### src/rtl/seg_scan_ctrl_if.sv
// Host-side bundle for the seven-segment scan controller: load strobe/data in, pin drive out.
// Latency: n/a (wiring only).
// Backpressure: none; load is a fire-and-forget strobe, outputs are free-running.
interface seg_scan_ctrl_if #(
  parameter int NUM_DIGITS = 4
);
  logic                    enable;
  logic                    load;
  logic [4*NUM_DIGITS-1:0] load_data;
  logic [NUM_DIGITS-1:0]   load_dp;
  logic [6:0]              seg;
  logic                    dp;
  logic [NUM_DIGITS-1:0]   an;
  logic                    frame_done;

  // Host side: drives control and digit data, observes the pins.
  modport master (
    output enable, load, load_data, load_dp,
    input  seg, dp, an, frame_done
  );

  // Controller side.
  modport slave (
    input  enable, load, load_data, load_dp,
    output seg, dp, an, frame_done
  );
endinterface

### src/rtl/seg_scan_ctrl.sv
// Time-multiplexed common-anode 7-seg scanner with double-buffered BCD digits.
// Latency: outputs registered; a load becomes visible in the frame after the next commit.
// Backpressure: none; loads always accepted, last load before a commit wins.
module seg_scan_ctrl #(
  parameter int NUM_DIGITS   = 4,
  parameter int REFRESH_DIV  = 50000,
  parameter int BLANK_CYCLES = 500
) (
  input logic           clk,
  input logic           rst,
  seg_scan_ctrl_if.slave bus
);

  localparam int CW = (REFRESH_DIV > 1) ? $clog2(REFRESH_DIV) : 1;
  localparam int DW = $clog2(NUM_DIGITS);

  localparam logic [6:0] SEG_DARK = 7'b1111111;

  typedef enum logic [1:0] {
    IDLE  = 2'd0,
    BLANK = 2'd1,
    SHOW  = 2'd2
  } state_t;

  state_t                  state;
  logic [DW-1:0]           digit;
  logic [CW-1:0]           cnt;
  logic [4*NUM_DIGITS-1:0] pend_data;
  logic [NUM_DIGITS-1:0]   pend_dp;
  logic                    pend_valid;
  logic [4*NUM_DIGITS-1:0] disp_data;
  logic [NUM_DIGITS-1:0]   disp_dp;
  logic [6:0]              seg_q;
  logic                    dp_q;
  logic [NUM_DIGITS-1:0]   an_q;
  logic                    frame_done_q;

  logic blank_last;
  logic slot_last;
  logic last_digit;
  logic commit;

  // Active-low segment patterns; anything outside 0..9 is left unlit.
  function automatic logic [6:0] decode(input logic [3:0] nib);
    logic [6:0] s;
    case (nib)
      4'd0:    s = 7'b0000001;
      4'd1:    s = 7'b1001111;
      4'd2:    s = 7'b0010010;
      4'd3:    s = 7'b0000110;
      4'd4:    s = 7'b1001100;
      4'd5:    s = 7'b0100100;
      4'd6:    s = 7'b0100000;
      4'd7:    s = 7'b0001111;
      4'd8:    s = 7'b0000000;
      4'd9:    s = 7'b0001100;
      default: s = SEG_DARK;
    endcase
    return s;
  endfunction

  assign blank_last = (cnt == CW'(BLANK_CYCLES - 1));
  assign slot_last  = (cnt == CW'(REFRESH_DIV - 1));
  assign last_digit = (digit == DW'(NUM_DIGITS - 1));

  // Buffers swap at frame start (leaving IDLE) and when the last slot of a frame ends.
  assign commit = bus.enable &&
                  ((state == IDLE) || ((state == SHOW) && slot_last && last_digit));

  // Scan FSM: walks blank/show slots per digit and registers the pin drive.
  always_ff @(posedge clk or posedge rst) begin
    if (rst) begin
      state        <= IDLE;
      digit        <= '0;
      cnt          <= '0;
      seg_q        <= SEG_DARK;
      dp_q         <= 1'b1;
      an_q         <= '1;
      frame_done_q <= 1'b0;
    end else begin
      frame_done_q <= 1'b0;
      if (!bus.enable) begin
        state <= IDLE;
        digit <= '0;
        cnt   <= '0;
        seg_q <= SEG_DARK;
        dp_q  <= 1'b1;
        an_q  <= '1;
      end else begin
        case (state)
          IDLE: begin
            state <= BLANK;
            digit <= '0;
            cnt   <= '0;
            seg_q <= SEG_DARK;
            dp_q  <= 1'b1;
            an_q  <= '1;
          end
          BLANK: begin
            cnt <= cnt + CW'(1);
            if (blank_last) begin
              state <= SHOW;
              seg_q <= decode(disp_data[{digit, 2'b00} +: 4]);
              dp_q  <= ~disp_dp[digit];
              an_q  <= ~(NUM_DIGITS'(1) << digit);
            end
          end
          SHOW: begin
            if (slot_last) begin
              state <= BLANK;
              cnt   <= '0;
              seg_q <= SEG_DARK;
              dp_q  <= 1'b1;
              an_q  <= '1;
              if (last_digit) begin
                digit        <= '0;
                frame_done_q <= 1'b1;
              end else begin
                digit <= digit + DW'(1);
              end
            end else begin
              cnt <= cnt + CW'(1);
            end
          end
          default: begin
            state <= IDLE;
            digit <= '0;
            cnt   <= '0;
            seg_q <= SEG_DARK;
            dp_q  <= 1'b1;
            an_q  <= '1;
          end
        endcase
      end
    end
  end

  // Pending/display double buffer; a load landing on a commit bypasses straight to display.
  always_ff @(posedge clk or posedge rst) begin
    if (rst) begin
      pend_data  <= '0;
      pend_dp    <= '0;
      pend_valid <= 1'b0;
      disp_data  <= '0;
      disp_dp    <= '0;
    end else if (commit) begin
      pend_valid <= 1'b0;
      if (bus.load) begin
        pend_data <= bus.load_data;
        pend_dp   <= bus.load_dp;
        disp_data <= bus.load_data;
        disp_dp   <= bus.load_dp;
      end else if (pend_valid) begin
        disp_data <= pend_data;
        disp_dp   <= pend_dp;
      end
    end else if (bus.load) begin
      pend_data  <= bus.load_data;
      pend_dp    <= bus.load_dp;
      pend_valid <= 1'b1;
    end
  end

  assign bus.seg        = seg_q;
  assign bus.dp         = dp_q;
  assign bus.an         = an_q;
  assign bus.frame_done = frame_done_q;

endmodule

### src/flat_wrapper.sv
// flat-port wrapper written by rule: the top's interface ports become plain ports
module seg_scan_ctrl_flat 
#(
  parameter int NUM_DIGITS   = 4,
  parameter int REFRESH_DIV  = 50000,
  parameter int BLANK_CYCLES = 500
)
  (clk, rst, bus_enable, bus_load, bus_load_data, bus_load_dp, bus_seg, bus_dp, bus_an, bus_frame_done);
  seg_scan_ctrl_if #(.NUM_DIGITS(NUM_DIGITS)) bus_i ();
  input logic clk;
  input logic rst;
  input wire logic [$bits(bus_i.enable)-1:0] bus_enable;
  input wire logic [$bits(bus_i.load)-1:0] bus_load;
  input wire logic [$bits(bus_i.load_data)-1:0] bus_load_data;
  input wire logic [$bits(bus_i.load_dp)-1:0] bus_load_dp;
  output wire logic [$bits(bus_i.seg)-1:0] bus_seg;
  output wire logic [$bits(bus_i.dp)-1:0] bus_dp;
  output wire logic [$bits(bus_i.an)-1:0] bus_an;
  output wire logic [$bits(bus_i.frame_done)-1:0] bus_frame_done;
  assign bus_i.enable = bus_enable;
  assign bus_i.load = bus_load;
  assign bus_i.load_data = bus_load_data;
  assign bus_i.load_dp = bus_load_dp;
  assign bus_seg = bus_i.seg;
  assign bus_dp = bus_i.dp;
  assign bus_an = bus_i.an;
  assign bus_frame_done = bus_i.frame_done;
  seg_scan_ctrl #(.NUM_DIGITS(NUM_DIGITS), .REFRESH_DIV(REFRESH_DIV), .BLANK_CYCLES(BLANK_CYCLES)) u_core (.clk(clk), .rst(rst), .bus(bus_i));
endmodule
### config.mk
export PLATFORM = asap7
export DESIGN_NAME = seg_scan_ctrl_flat
export DESIGN_NICKNAME = d
export VERILOG_FILES = /design/src/rtl/seg_scan_ctrl_if.sv /design/src/rtl/seg_scan_ctrl.sv /design/src/flat_wrapper.sv
export SDC_FILE = /design/constraint.sdc
export NUM_CORES = 1
export LEC_CHECK = 0
export BUFFER_PORTS_ARGS = -buffer_cell BUFx4_ASAP7_75t_R
export CAP_MARGIN = 30
export CORE_ASPECT_RATIO = 1.75
export CORE_MARGIN = 0.5
export CORE_UTILIZATION = 35
export CORNER = BC
export CTS_CLUSTER_DIAMETER = 20
export DETAILED_ROUTE_END_ITERATION = 16
export GPL_TIMING_DRIVEN = 0
export PLACE_DENSITY = 0.54
export SLEW_MARGIN = 20
export SYNTH_ARGS = -nofsm -noshare
export SYNTH_HDL_FRONTEND = slang
export SYNTH_SLANG_ARGS = --single-unit
### constraint.sdc
# times in ps, capacitances in fF
create_clock -name clk -period 350 [get_ports clk]
set_clock_uncertainty 15 [all_clocks]
set_input_delay 70 -clock clk [delete_from_list [all_inputs] [get_ports clk]]
set_output_delay 70 -clock clk [all_outputs]
set_load 0.5 [all_outputs]
* Yosys cells after proc, flatten, opt, wreduce, memory -nomap -nowiden *
Memory sizes are Yosys's and may differ from the RTL's.
Index checks and enable logic that the tools add are counted.

storage, ports and cells
  register bits after elaboration = 74
  memory bits (read-only) = 112
  input port bits = 24
  output and inout port bits = 13
  logic and storage cells = 73
  memories kept = 1

memory list
  name             words  width  rd ports  clocked after Yosys merged registers in  write ports  line                 RTL
  (no name shown)  16     7      1         0                                        0            seg_scan_ctrl.sv:46  case (nib)

cells by class
  $add $sub $neg = 2
  magnitude comparators = 1
  equality and inequality tests = 8
  shift operators = 2
  muxes and demuxes = 35
  bitwise operators = 2
  reduce and logical (&&, ||, !) cells = 10

operators by type and width
  cell                                                                      count
  16-bit two-way mux                                                        4
  16-bit one-hot mux with 2 select lines                                    1
  7-bit two-way mux                                                         3
  4-bit two-way mux                                                         5
  16-bit by 1-bit adder with 16-bit output (second input constant)          1
  16-bit == test (second input constant)                                    1
  16-bit by 9-bit == test with 1-bit output (second input constant)         1
  16-bit by 5-bit indexed part select with 4-bit output                     1
  7-bit one-hot mux with 2 select lines                                     1
  2-bit two-way mux                                                         6
  1-bit two-way mux                                                         10
  4-bit one-hot mux with 2 select lines                                     1
  3-bit by 2-bit inequality test with 1-bit output (second input constant)  2
  2-bit one-hot mux with 3 select lines                                     1
  2-bit AND reduction                                                       3
  2-bit == test (second input constant)                                     2
  4-bit inverter                                                            1
  2-bit one-hot mux with 2 select lines                                     1
  2-bit nonzero test                                                        2
  1-bit by 2-bit left shift with 4-bit output (first input constant)        1
  1-bit logical AND                                                         3
  2-bit by 3-bit < comparator with 1-bit output (second input constant)     1
  2-bit by 1-bit adder with 2-bit output (second input constant)            1
  1-bit binary-select mux with 2-bit select                                 1
  other kinds (6)                                                           6

* Depth between registers and ports, before layout *
Gate-level depths: netlist of run 1.

  depth in word-level cells = 6
  gate-level depth with buffers = 8
  depth with buffers taken out = 6

* Worst setup path before layout of run 1 *
No wires, ideal clock.

  path kind = register to register
  start point = register u_core.cnt[1]
  end point = register u_core.cnt[15]
  library setup time = 14.9 ps
  arrival = 225.2 ps
  data required time = 320.1 ps
  setup slack = 94.9 ps
  cell stages (with the launch flop) = 7
  buffers on the path = 0
  clock period less this slack = 255.1 ps
  cell sequence = DFFASRHQNx1 > OR5x1 > OR3x2 > OR5x1 > OR3x1 > XNOR2x1 > NOR2x2

between the ends
  word-level cells in the longest chain between the ends = 4
  elaborated cells between the ends (all ways) = 5
  classes of those cells = add/sub (1); eq/ne (1); mux (3)

ends and longest elaborated chain
  what                                                                        line                                                             RTL
  start, declared                                                             seg_scan_ctrl.sv:27                                              logic [CW-1:0] cnt;
  start signal, assigned                                                      seg_scan_ctrl.sv:100                                             cnt <= cnt + CW'(1);
  start signal, assigned                                                      seg_scan_ctrl.sv:122                                             cnt <= cnt + CW'(1);
  16-bit by 1-bit adder with 16-bit output or 16-bit == test (tied branches)  seg_scan_ctrl.sv:100, seg_scan_ctrl.sv:122, seg_scan_ctrl.sv:63
  16-bit two-way mux                                                          seg_scan_ctrl.sv:109                                             if (slot_last) begin
  16-bit one-hot mux with 2 select lines *                                    seg_scan_ctrl.sv:90                                              case (state)
  16-bit two-way mux *                                                        seg_scan_ctrl.sv:82                                              if (!bus.enable) begin

Every way passes the cells marked *; elsewhere a longest branch is shown, timed or not.
A chain may end at the register's enable or synchronous reset.

* Worst setup path after layout of run 1 *
Ends and elaborated chain as after synthesis.

==> results.sh, run 1 <==
export IMPL_start_util=0.354
export IMPL_clock_latency_ps=47
export IMPL_fmax_ghz=3.64
export IMPL_synthXorXnorAreaFrac=0.0124
export IMPL_rsz0062_at_grt="false"
export IMPL_grt_pass1_vias=3380
export IMPL_maxCapViolations=0
export IMPL_place_inst=578
export IMPL_cts_root_buffer="BUFx4"
export IMPL_synth_seq_area_share=0.530
export IMPL_irDropWorstVdd_mv=2.33
export IMPL_period_needed_ps=275
export IMPL_cts_max_level=3
export IMPL_hold_depth=1
export IMPL_r2r_start="u_core.cnt[1]"
export IMPL_hold_path_startpoint="u_core.bus.seg[6]"
export IMPL_rows=60
export IMPL_die_area_um2=178
export IMPL_synth_top_cell_area_share=0.530
export IMPL_grt_usage=0.0708
export IMPL_avgViaCountPerCell=5.86
export IMPL_pre_cts_ws_ps=80.5
export IMPL_clkTransAtPathRegs_ps=19
export IMPL_synthTopCellsByArea="DFFASRHQNx1, NAND2x1, OA21x2, NOR2x1, AO21x1"
export IMPL_post_route_period_util=0.785
export IMPL_cts_tree="built"
export IMPL_avgSynthCellArea_um2=0.153
export IMPL_leakagePower_nw=32.5
export IMPL_num_nets_final=493
export IMPL_rr_endpoint="u_core.cnt[15]"
export IMPL_diodes=0
export IMPL_crit_required_ps=369
export IMPL_setup_violations=0
export IMPL_drtIter0Drc=47
export IMPL_power_total_uw=662
export IMPL_path_max_fanout=6
export IMPL_synth_simple_area_share=0.225
export IMPL_grt_overflow_total=0
export IMPL_ant_nets=0
export IMPL_drive_gt1_frac=0.274
export IMPL_io_pins=37
export IMPL_synth_seq_cells=74
export IMPL_synth_compound_gate_area_share=0.176
export IMPL_fin_ws_ps=75.2
export IMPL_yosysTopAreaCell="DFFASRHQNx1"
export IMPL_hold_violations=0
export IMPL_cts_resized=0
export IMPL_cts_buffers=9
export IMPL_synth_area_um2=52.9
export IMPL_remaining_drc_errors=0
export IMPL_placed_cell_area_um2=63.9
export IMPL_synth_warning_count=1
export IMPL_worstSetupEndpointType="flop"
export IMPL_reg2reg_depth=6
export IMPL_slew_headroom=0.706
export IMPL_ctsHoldBuffers=0
export IMPL_die_w_um=10.3
export IMPL_grt_pass1_wl_um=1610
export IMPL_cts_sinks=74
export IMPL_r2r_slack_ps=75
export IMPL_worstMarginPinSlew_ps=94.2
export IMPL_hpwl_um=761
export IMPL_fin_cells=594
export IMPL_crit_type="flop to flop"
export IMPL_coreArea_um2=150
export IMPL_clock_path_buffers=2
export IMPL_synth_cells=347
export IMPL_dieHeight_um=17.3
export IMPL_postCtsSetupBuffers=0
export IMPL_synth_comb_area_leader="simple AND/OR/NAND/NOR gates"
export IMPL_design_area_um2=65.7
export IMPL_grt_max_degree=29
export IMPL_status="finished clean"
export IMPL_min_path_type="flop to flop"
export IMPL_power_density_nw_per_um2=10100
export IMPL_area_delta_synth_final_pct=24.1
export IMPL_drtPass1Iterations=2
export IMPL_synthAdderAreaFrac=0.00248
export IMPL_ys_types=32
export IMPL_vias=3482
export IMPL_startpoint_type="flop"
export IMPL_wl_per_cell_um=1.65
export IMPL_wirelength_um=983
export IMPL_port_buffers=36
export IMPL_min_to="u_core.bus.seg[6]"
export IMPL_gp_congestion=0.522
export IMPL_critical_path_arrival_ps=293
export IMPL_drv_slew=0
[where the power goes]
part           internal, mW  total (mW)  switching [mW]
combinational        0.0726       0.147          0.0741
sequential            0.278       0.298          0.0201
clock                0.0963       0.217           0.121
[per-stage QoR]
stage	setup TNS (ps)	util	hold WS (ps)
after detailed placement	0	0.427	23.5
after floorplan	0	-	22.2
after CTS	0	0.439	23.5
after global routing	0	0.439	22.7
after global placement	-153	0.423	23.3
final	0	0.439	23.3
[logic make-up (layout without fill, tap and decap cells)]
kind of cell | Yosys count | count (layout)
DFF | 74 | 74
buffers and inverters | 50 | 104
and+or+nand+nor | 132 | 132
adders and majority gates | 1 | 1
AOI/OAI and AO/OA | 85 | 85
other | 1 | 74
xor gates and xnor gates | 4 | 4
[flip-flops by register name, summed over array words and instances, names as in the netlist]
signal	flops
u_core.pend_valid	1
u_core.disp_data	16
u_core.pend_data	16
u_core.bus.an	4
u_core.disp_dp	4
u_core.bus.dp	1
u_core.state	2
u_core.digit	2
u_core.pend_dp	4
u_core.bus.seg	7
u_core.bus.frame_done	1
u_core.cnt	16
[critical path: stages (launching register included)]
cell,delay [ps]
DFFASRHQNx1,60
OR5x1,47
OR3x2,34
OR5x1,44
OR3x1,29
XNOR2x1,21
NOR2x2,8
[placed cells by master (no fill, tap or decap), types with 3 or more instances in the layout]
cell,instances
TIEHIx1,74
OAI21x1,6
BUFx3,5
INVx1,33
OA21x2,25
NAND2x1,45
OR2x2,12
BUFx4,45
OR5x1,5
OR4x1,5
AND4x1,3
NOR2x1,28
AND3x1,19
AND2x2,5
BUFx2,10
OR3x1,7
AOI21x1,4
OA211x2,9
DFFASRHQNx1,74
AOI22x1,10
AO21x1,27
[synth_stat cells, drive strengths merged]
cell       count
OR5            5
INV           34
BUF           16
XOR2           1
MAJ            1
AO211          1
AOI211         1
OR2           12
AND3          19
OA211          9
OA31           1
OAI21          6
AND2           5
OA21          25
AOI22         10
AO21          27
NOR2          29
DFFASRHQN     74
OR4            5
OR3            8
AO32           1
AOI21          4
NAND2         45
AND4           3
AND5           1
XNOR2          3
TIEHI          1
[cell type report]
class                   count  area, um^2
flip-flops and latches     74        28.1
well taps                 120        3.50
tie cells                  74        3.24
repair buffers             38        4.32
inverters                  34        1.50
multi-input cells         222        22.0
clock inverters             5       0.437
clock buffers              11        1.27
plain buffers              16        1.31
fillers                   769        83.9
[layer usage]
metal  track usage  wire length [um]  part of all wire  vias up
M7               0                 0                 0        -
M6               0                 0                 0        0
M5          0.0224                27             0.027        0
M4          0.0179                47             0.048       32
M3           0.162               567              0.58      141
M2           0.140               341              0.35     1976
M1               -                 -                 -     1333
[worst max path at each step]
stage | start | to | slack (ps)
5_1_grt | u_core.cnt[1] | u_core.cnt[15] | 70
3_5_place_dp | u_core.cnt[1] | u_core.cnt[15] | 81
3_3_place_gp | rst | u_core.bus.an[3] | -20
6_report | u_core.cnt[1] | u_core.cnt[15] | 75
2_1_floorplan | rst | u_core.bus.an[0] | 58
4_1_cts | u_core.cnt[1] | u_core.cnt[15] | 76
No activity file was read; power rests on OpenSTA's default activity.
==> run 2, diff against run 1 <==
Clock period 350 ps to 271 ps, I/O delays scaled along.
==> results.sh, run 2 (synthesis results as in run 1) <==
export IMPL_post_route_period_util=0.969
export IMPL_crit_chain="BUFx6f > OR4x1 > OR5x1 > OA21x2 > AO21x1 > BUFx3 > AOI22x1"
export IMPL_cts_sinks=74
export IMPL_power_density_nw_per_um2=13000
export IMPL_irDropWorstVdd_mv=3.17
export IMPL_slowest_stage="DFFASRHQNx1"
export IMPL_cts_resized=0
export IMPL_nFillCells=781
export IMPL_io_pins=37
export IMPL_drive_gt1_frac=0.280
export IMPL_gp_congestion=0.515
export IMPL_crit_required_ps=288
export IMPL_min_path_type="primary input to asynchronous set/reset pin"
export IMPL_wirelength_m2_um=348
export IMPL_dr_wl_m3_um=574
export IMPL_path_max_fanout=10
export IMPL_grt_max_degree=34
export IMPL_area_delta_synth_final_pct=24.8
export IMPL_port_buffers=36
export IMPL_drtPass1Iterations=3
export IMPL_grt_busiest_layer="M3"
export IMPL_grt_m2_usage=0.139
export IMPL_maxCapViolations=0
export IMPL_cts_max_level=3
export IMPL_avgViaCountPerCell=5.79
export IMPL_rows=60
export IMPL_cts_root_buffer="BUFx4"
export IMPL_grt_pass1_vias=3436
export IMPL_leakagePower_nw=33.2
export IMPL_slew_headroom=0.834
export IMPL_wl_m4_um=45
export IMPL_rsz0062_at_grt="false"
export IMPL_post_route_util=0.441
export IMPL_critPathBufInv=2
export IMPL_die_w_um=10.3
export IMPL_wirelength_um=992
export IMPL_use_m3=0.167
export IMPL_wl_per_cell_um=1.66
export IMPL_fmax_ghz=3.81
export IMPL_dieHeight_um=17.3
export IMPL_grt_pass1_wl_um=1620
export IMPL_startpoint_type="flop"
export IMPL_fin_cells=598
export IMPL_top_regs="u_core.cnt x16, u_core.disp_data x16, u_core.pend_data x16"
export IMPL_clock_path_buffers=2
export IMPL_vias=3460
export IMPL_num_nets_final=497
export IMPL_clkTransAtPathRegs_ps=19
export IMPL_cpPeakStageDelay_ps=44
export IMPL_die_area_um2=178
export IMPL_ant_nets=0
export IMPL_status="finished clean"
export IMPL_diodes=0
export IMPL_hpwl_um=769
export IMPL_mostFrequentLayoutCells="DFFASRHQNx1, TIEHIx1, NAND2x1, BUFx4, INVx1"
export IMPL_cts_buffers=9
export IMPL_place_inst=578
export IMPL_grtUsagem4=0.0181
export IMPL_cts_tree="built"
export IMPL_hold_ws_ps=5.84
export IMPL_crit_type="flop to flop"
export IMPL_coreArea_um2=150
export IMPL_hold_violations=0
export IMPL_drv_slew=0
export IMPL_grt_overflow_total=0
export IMPL_worstMarginPinSlew_ps=53.0
export IMPL_period_needed_ps=263
export IMPL_cp_top_family="simple AND/OR/NAND/NOR gates"
export IMPL_clock_latency_ps=48
export IMPL_grt_usage=0.0718
export IMPL_remaining_drc_errors=0
export IMPL_finalSetupTns_ps=0
export IMPL_worstSetupEndpointType="flop"
export IMPL_critical_path_arrival_ps=280
export IMPL_start_util=0.354
export IMPL_setup_violations=0
export IMPL_drtIter0Drc=81
==> run 2: per-layer routing <==
metal  vias up  part of all wire
M5           0             0.023
M4          30             0.045
M2        1982              0.35
M7           -                 0
M6           0                 0
M1        1340                 -
M3         108              0.58
==> run 2: path summary, 6_finish.rpt <==
| path | from | endpoint | slack (ps) | depth (start not counted) |
|---|---|---|---|---|
| max in group asynchronous | rst | u_core.bus.seg[1] | 139 | 4 |
| max | u_core.cnt[0] | u_core.bus.seg[6] | 8 | 7 |
| min | rst | u_core.pend_data[5] | 6 | 2 |
| max reg2reg | u_core.cnt[0] | u_core.bus.seg[6] | 8 | 7 |
| min reg2reg | u_core.bus.seg[4] | u_core.bus.seg[4] | 24 | 1 |
| min in group clk | bus_load_data[1] | u_core.pend_data[1] | 10 | 2 |
==> run 2: where the power goes <==
part	switching, mW	leakage, nW	internal (mW)
registers	0.0256	8.57	0.360
logic	0.0962	23.2	0.0939
clock network	0.148	1.35	0.137
total	0.270	33.2	0.590
==> run 2: what timing repair did <==
| action | CTS | global route |
|---|---|---|
| setup buffers | 1 | 3 |
| hold buffers | 0 | 0 |
| endpoints found under the setup margin | 1 | 1 |
| endpoints found under the hold margin | 0 | 0 |
| pin swaps | 0 | 1 |
==> run 2: layout make-up <==
cell class / instances / area, um^2 / share of cell area
multi-input combinational: 222 / 22.0 / 0.334
buffer: 16 / 1.31 / 0.0199
clock inverter: 3 / 0.262 / 0.00397
sequential: 74 / 28.1 / 0.425
tie: 74 / 3.24 / 0.0490
clock buffer: 13 / 1.47 / 0.0223
timing repair buffer: 42 / 4.67 / 0.0707
inverter: 34 / 1.50 / 0.0227
tap: 120 / 3.50 / 0.0530
==> run 2: metrics by stage <==
stage | power, mW | area (um^2) | setup slack, ps
after CTS | 0.868 | 65.8 | 4.24
after global routing | 0.888 | 66.0 | 1.40
final | 0.860 | 66.0 | 8.47
after detailed placement | 0.585 | 63.9 | 2.42
after global placement | 0.580 | 63.3 | 3.40
after floorplan | 0.550 | 56.1 | 15.9
==> run 3, diff against run 2 <==
==> constraint.sdc (replaced) <==
# times in ps, capacitances in fF
create_clock -name clk -period 271 [get_ports clk]
set_clock_uncertainty 15 [all_clocks]
set_input_delay 27.1 -clock clk [delete_from_list [all_inputs] [get_ports clk]]
set_output_delay 27.1 -clock clk [all_outputs]
set_load 0.5 [all_outputs]
==> results.sh, run 3 (synthesis results as in run 1) <==
export IMPL_area_delta_synth_final_pct=30.8
export IMPL_setup_violations=0
export IMPL_worstMarginPinSlew_ps=92.6
export IMPL_mostFrequentLayoutCells="DFFASRHQNx1, TIEHIx1, BUFx2"
export IMPL_hold_violations=0
export IMPL_rows=60
export IMPL_hpwl_um=761
export IMPL_post_route_util=0.463
export IMPL_die_area_um2=178
export IMPL_gp_congestion=0.522
export IMPL_status="finished clean"
export IMPL_slew_headroom=0.711
export IMPL_start_util=0.354
export IMPL_grt_overflow_total=0
export IMPL_num_nets_final=541
export IMPL_dieHeight_um=17.3
export IMPL_grt_max_degree=29
export IMPL_rsz0062_at_grt="false"
export IMPL_fin_cells=642
export IMPL_post_route_period_util=0.972
export IMPL_port_buffers=36
export IMPL_grt_pass1_vias=3574
export IMPL_die_w_um=10.3
export IMPL_wl_per_cell_um=1.55
export IMPL_io_pins=37
export IMPL_fmax_ghz=3.80
export IMPL_drv_slew=0
export IMPL_min_path_type="primary input to flop"
export IMPL_slowest_stage="DFFASRHQNx1"
export IMPL_crit_chain="BUFx6f > OR4x1 > OR5x1 > OA21x2 > OR2x2 > BUFx3 > INVx1 > AO32x1"
export IMPL_power_total_uw=869
export IMPL_leakagePower_nw=35.0
export IMPL_avgViaCountPerCell=5.69
export IMPL_period_needed_ps=263
export IMPL_cts_buffers=9
export IMPL_drtIter0Drc=61
export IMPL_finalSetupTns_ps=0
export IMPL_wirelength_m2_um=345
export IMPL_wirelength_um=996
export IMPL_drive_gt1_frac=0.341
export IMPL_crit_required_ps=289
export IMPL_drtPass1Iterations=4
export IMPL_hold_ws_ps=5.18
export IMPL_cts_root_buffer="BUFx4"
export IMPL_path_max_fanout=9
export IMPL_cpPeakStageDelay_ps=44
export IMPL_ant_nets=0
export IMPL_diodes=0
export IMPL_cts_resized=0
export IMPL_dr_wl_m3_um=587
export IMPL_startpoint_type="flop"
export IMPL_top_layer="M5"
export IMPL_maxCapViolations=0
export IMPL_remaining_drc_errors=0
export IMPL_power_density_nw_per_um2=12600
export IMPL_wl_m4_um=41
export IMPL_cts_tree="built"
export IMPL_cts_max_level=3
export IMPL_cts_sinks=74
export IMPL_clkTransAtPathRegs_ps=19
export IMPL_grt_usage=0.0720
export IMPL_coreArea_um2=150
export IMPL_vias=3654
export IMPL_grt_pass1_wl_um=1650
export IMPL_worstSetupEndpointType="flop"
export IMPL_place_inst=578
export IMPL_clock_latency_ps=47
export IMPL_crit_type="flop to flop"
export IMPL_clock_path_buffers=2
export IMPL_irDropWorstVdd_mv=3.01
export IMPL_top_regs="u_core.cnt x16, u_core.disp_data x16, u_core.pend_data x16"
export IMPL_critical_path_arrival_ps=282
[run 3: cell type report]
type | instances | area, um^2
Fill cell | 783 | 80.4
Sequential cell | 74 | 28.1
Multi-Input combinational cell | 222 | 22.0
Timing Repair Buffer | 86 | 7.87
Tap cell | 120 | 3.50
Tie cell | 74 | 3.24
Inverter | 34 | 1.50
Buffer | 16 | 1.31
Clock buffer | 11 | 1.27
Clock inverter | 5 | 0.437
[run 3: path summary, 6_finish.rpt]
path	start	endpoint	slack, ps	cells after the start
min	bus_load	u_core.pend_dp[2]	5	4
min in group asynchronous	rst	u_core.pend_dp[0]	6	4
max in group asynchronous	rst	u_core.bus.an[3]	137	6
max	u_core.cnt[0]	u_core.digit[1]	8	8
min reg2reg	u_core.bus.seg[6]	u_core.bus.seg[6]	23	1
max reg2reg	u_core.cnt[0]	u_core.digit[1]	8	8
[run 3: worst max-delay path, delay by kind of cell, from the launching register on]
| kind | cells | cell delay [ps] |
|---|---|---|
| flops | 1 | 44 |
| buf+inv | 3 | 54 |
| compound gates | 2 | 45 |
| simple gates | 3 | 88 |
[run 3: per-stage QoR]
stage | area (um^2) | worst slack [ps]
floorplan | 56.1 | 15.9
global placement | 63.3 | -56.2
detailed placement | 63.9 | 1.52
CTS | 69.0 | 3.74
global route | 69.2 | 1.35
finish | 69.2 | 7.61
[run 3: power breakdown]
group / internal (mW) / leakage (nW) / switching, mW
logic: 0.105 / 25.1 / 0.0991
registers: 0.359 / 8.57 / 0.0258
clock network: 0.124 / 1.32 / 0.155
[run 3: repair_timing]
action / in CTS / in global routing
endpoints found under the setup margin: 1 / 1
hold buffers: 44 / 0
setup buffers: 2 / 2
pin swaps: 0 / 1
hold endpoints to repair: 60 / 0
[run 3: routing by layer]
layer  up-vias  GRT usage
M7           -          0
M6           0          0
M5           0     0.0196
M4          30     0.0179
M3         110      0.169
M2        2084      0.141
M1        1430          -
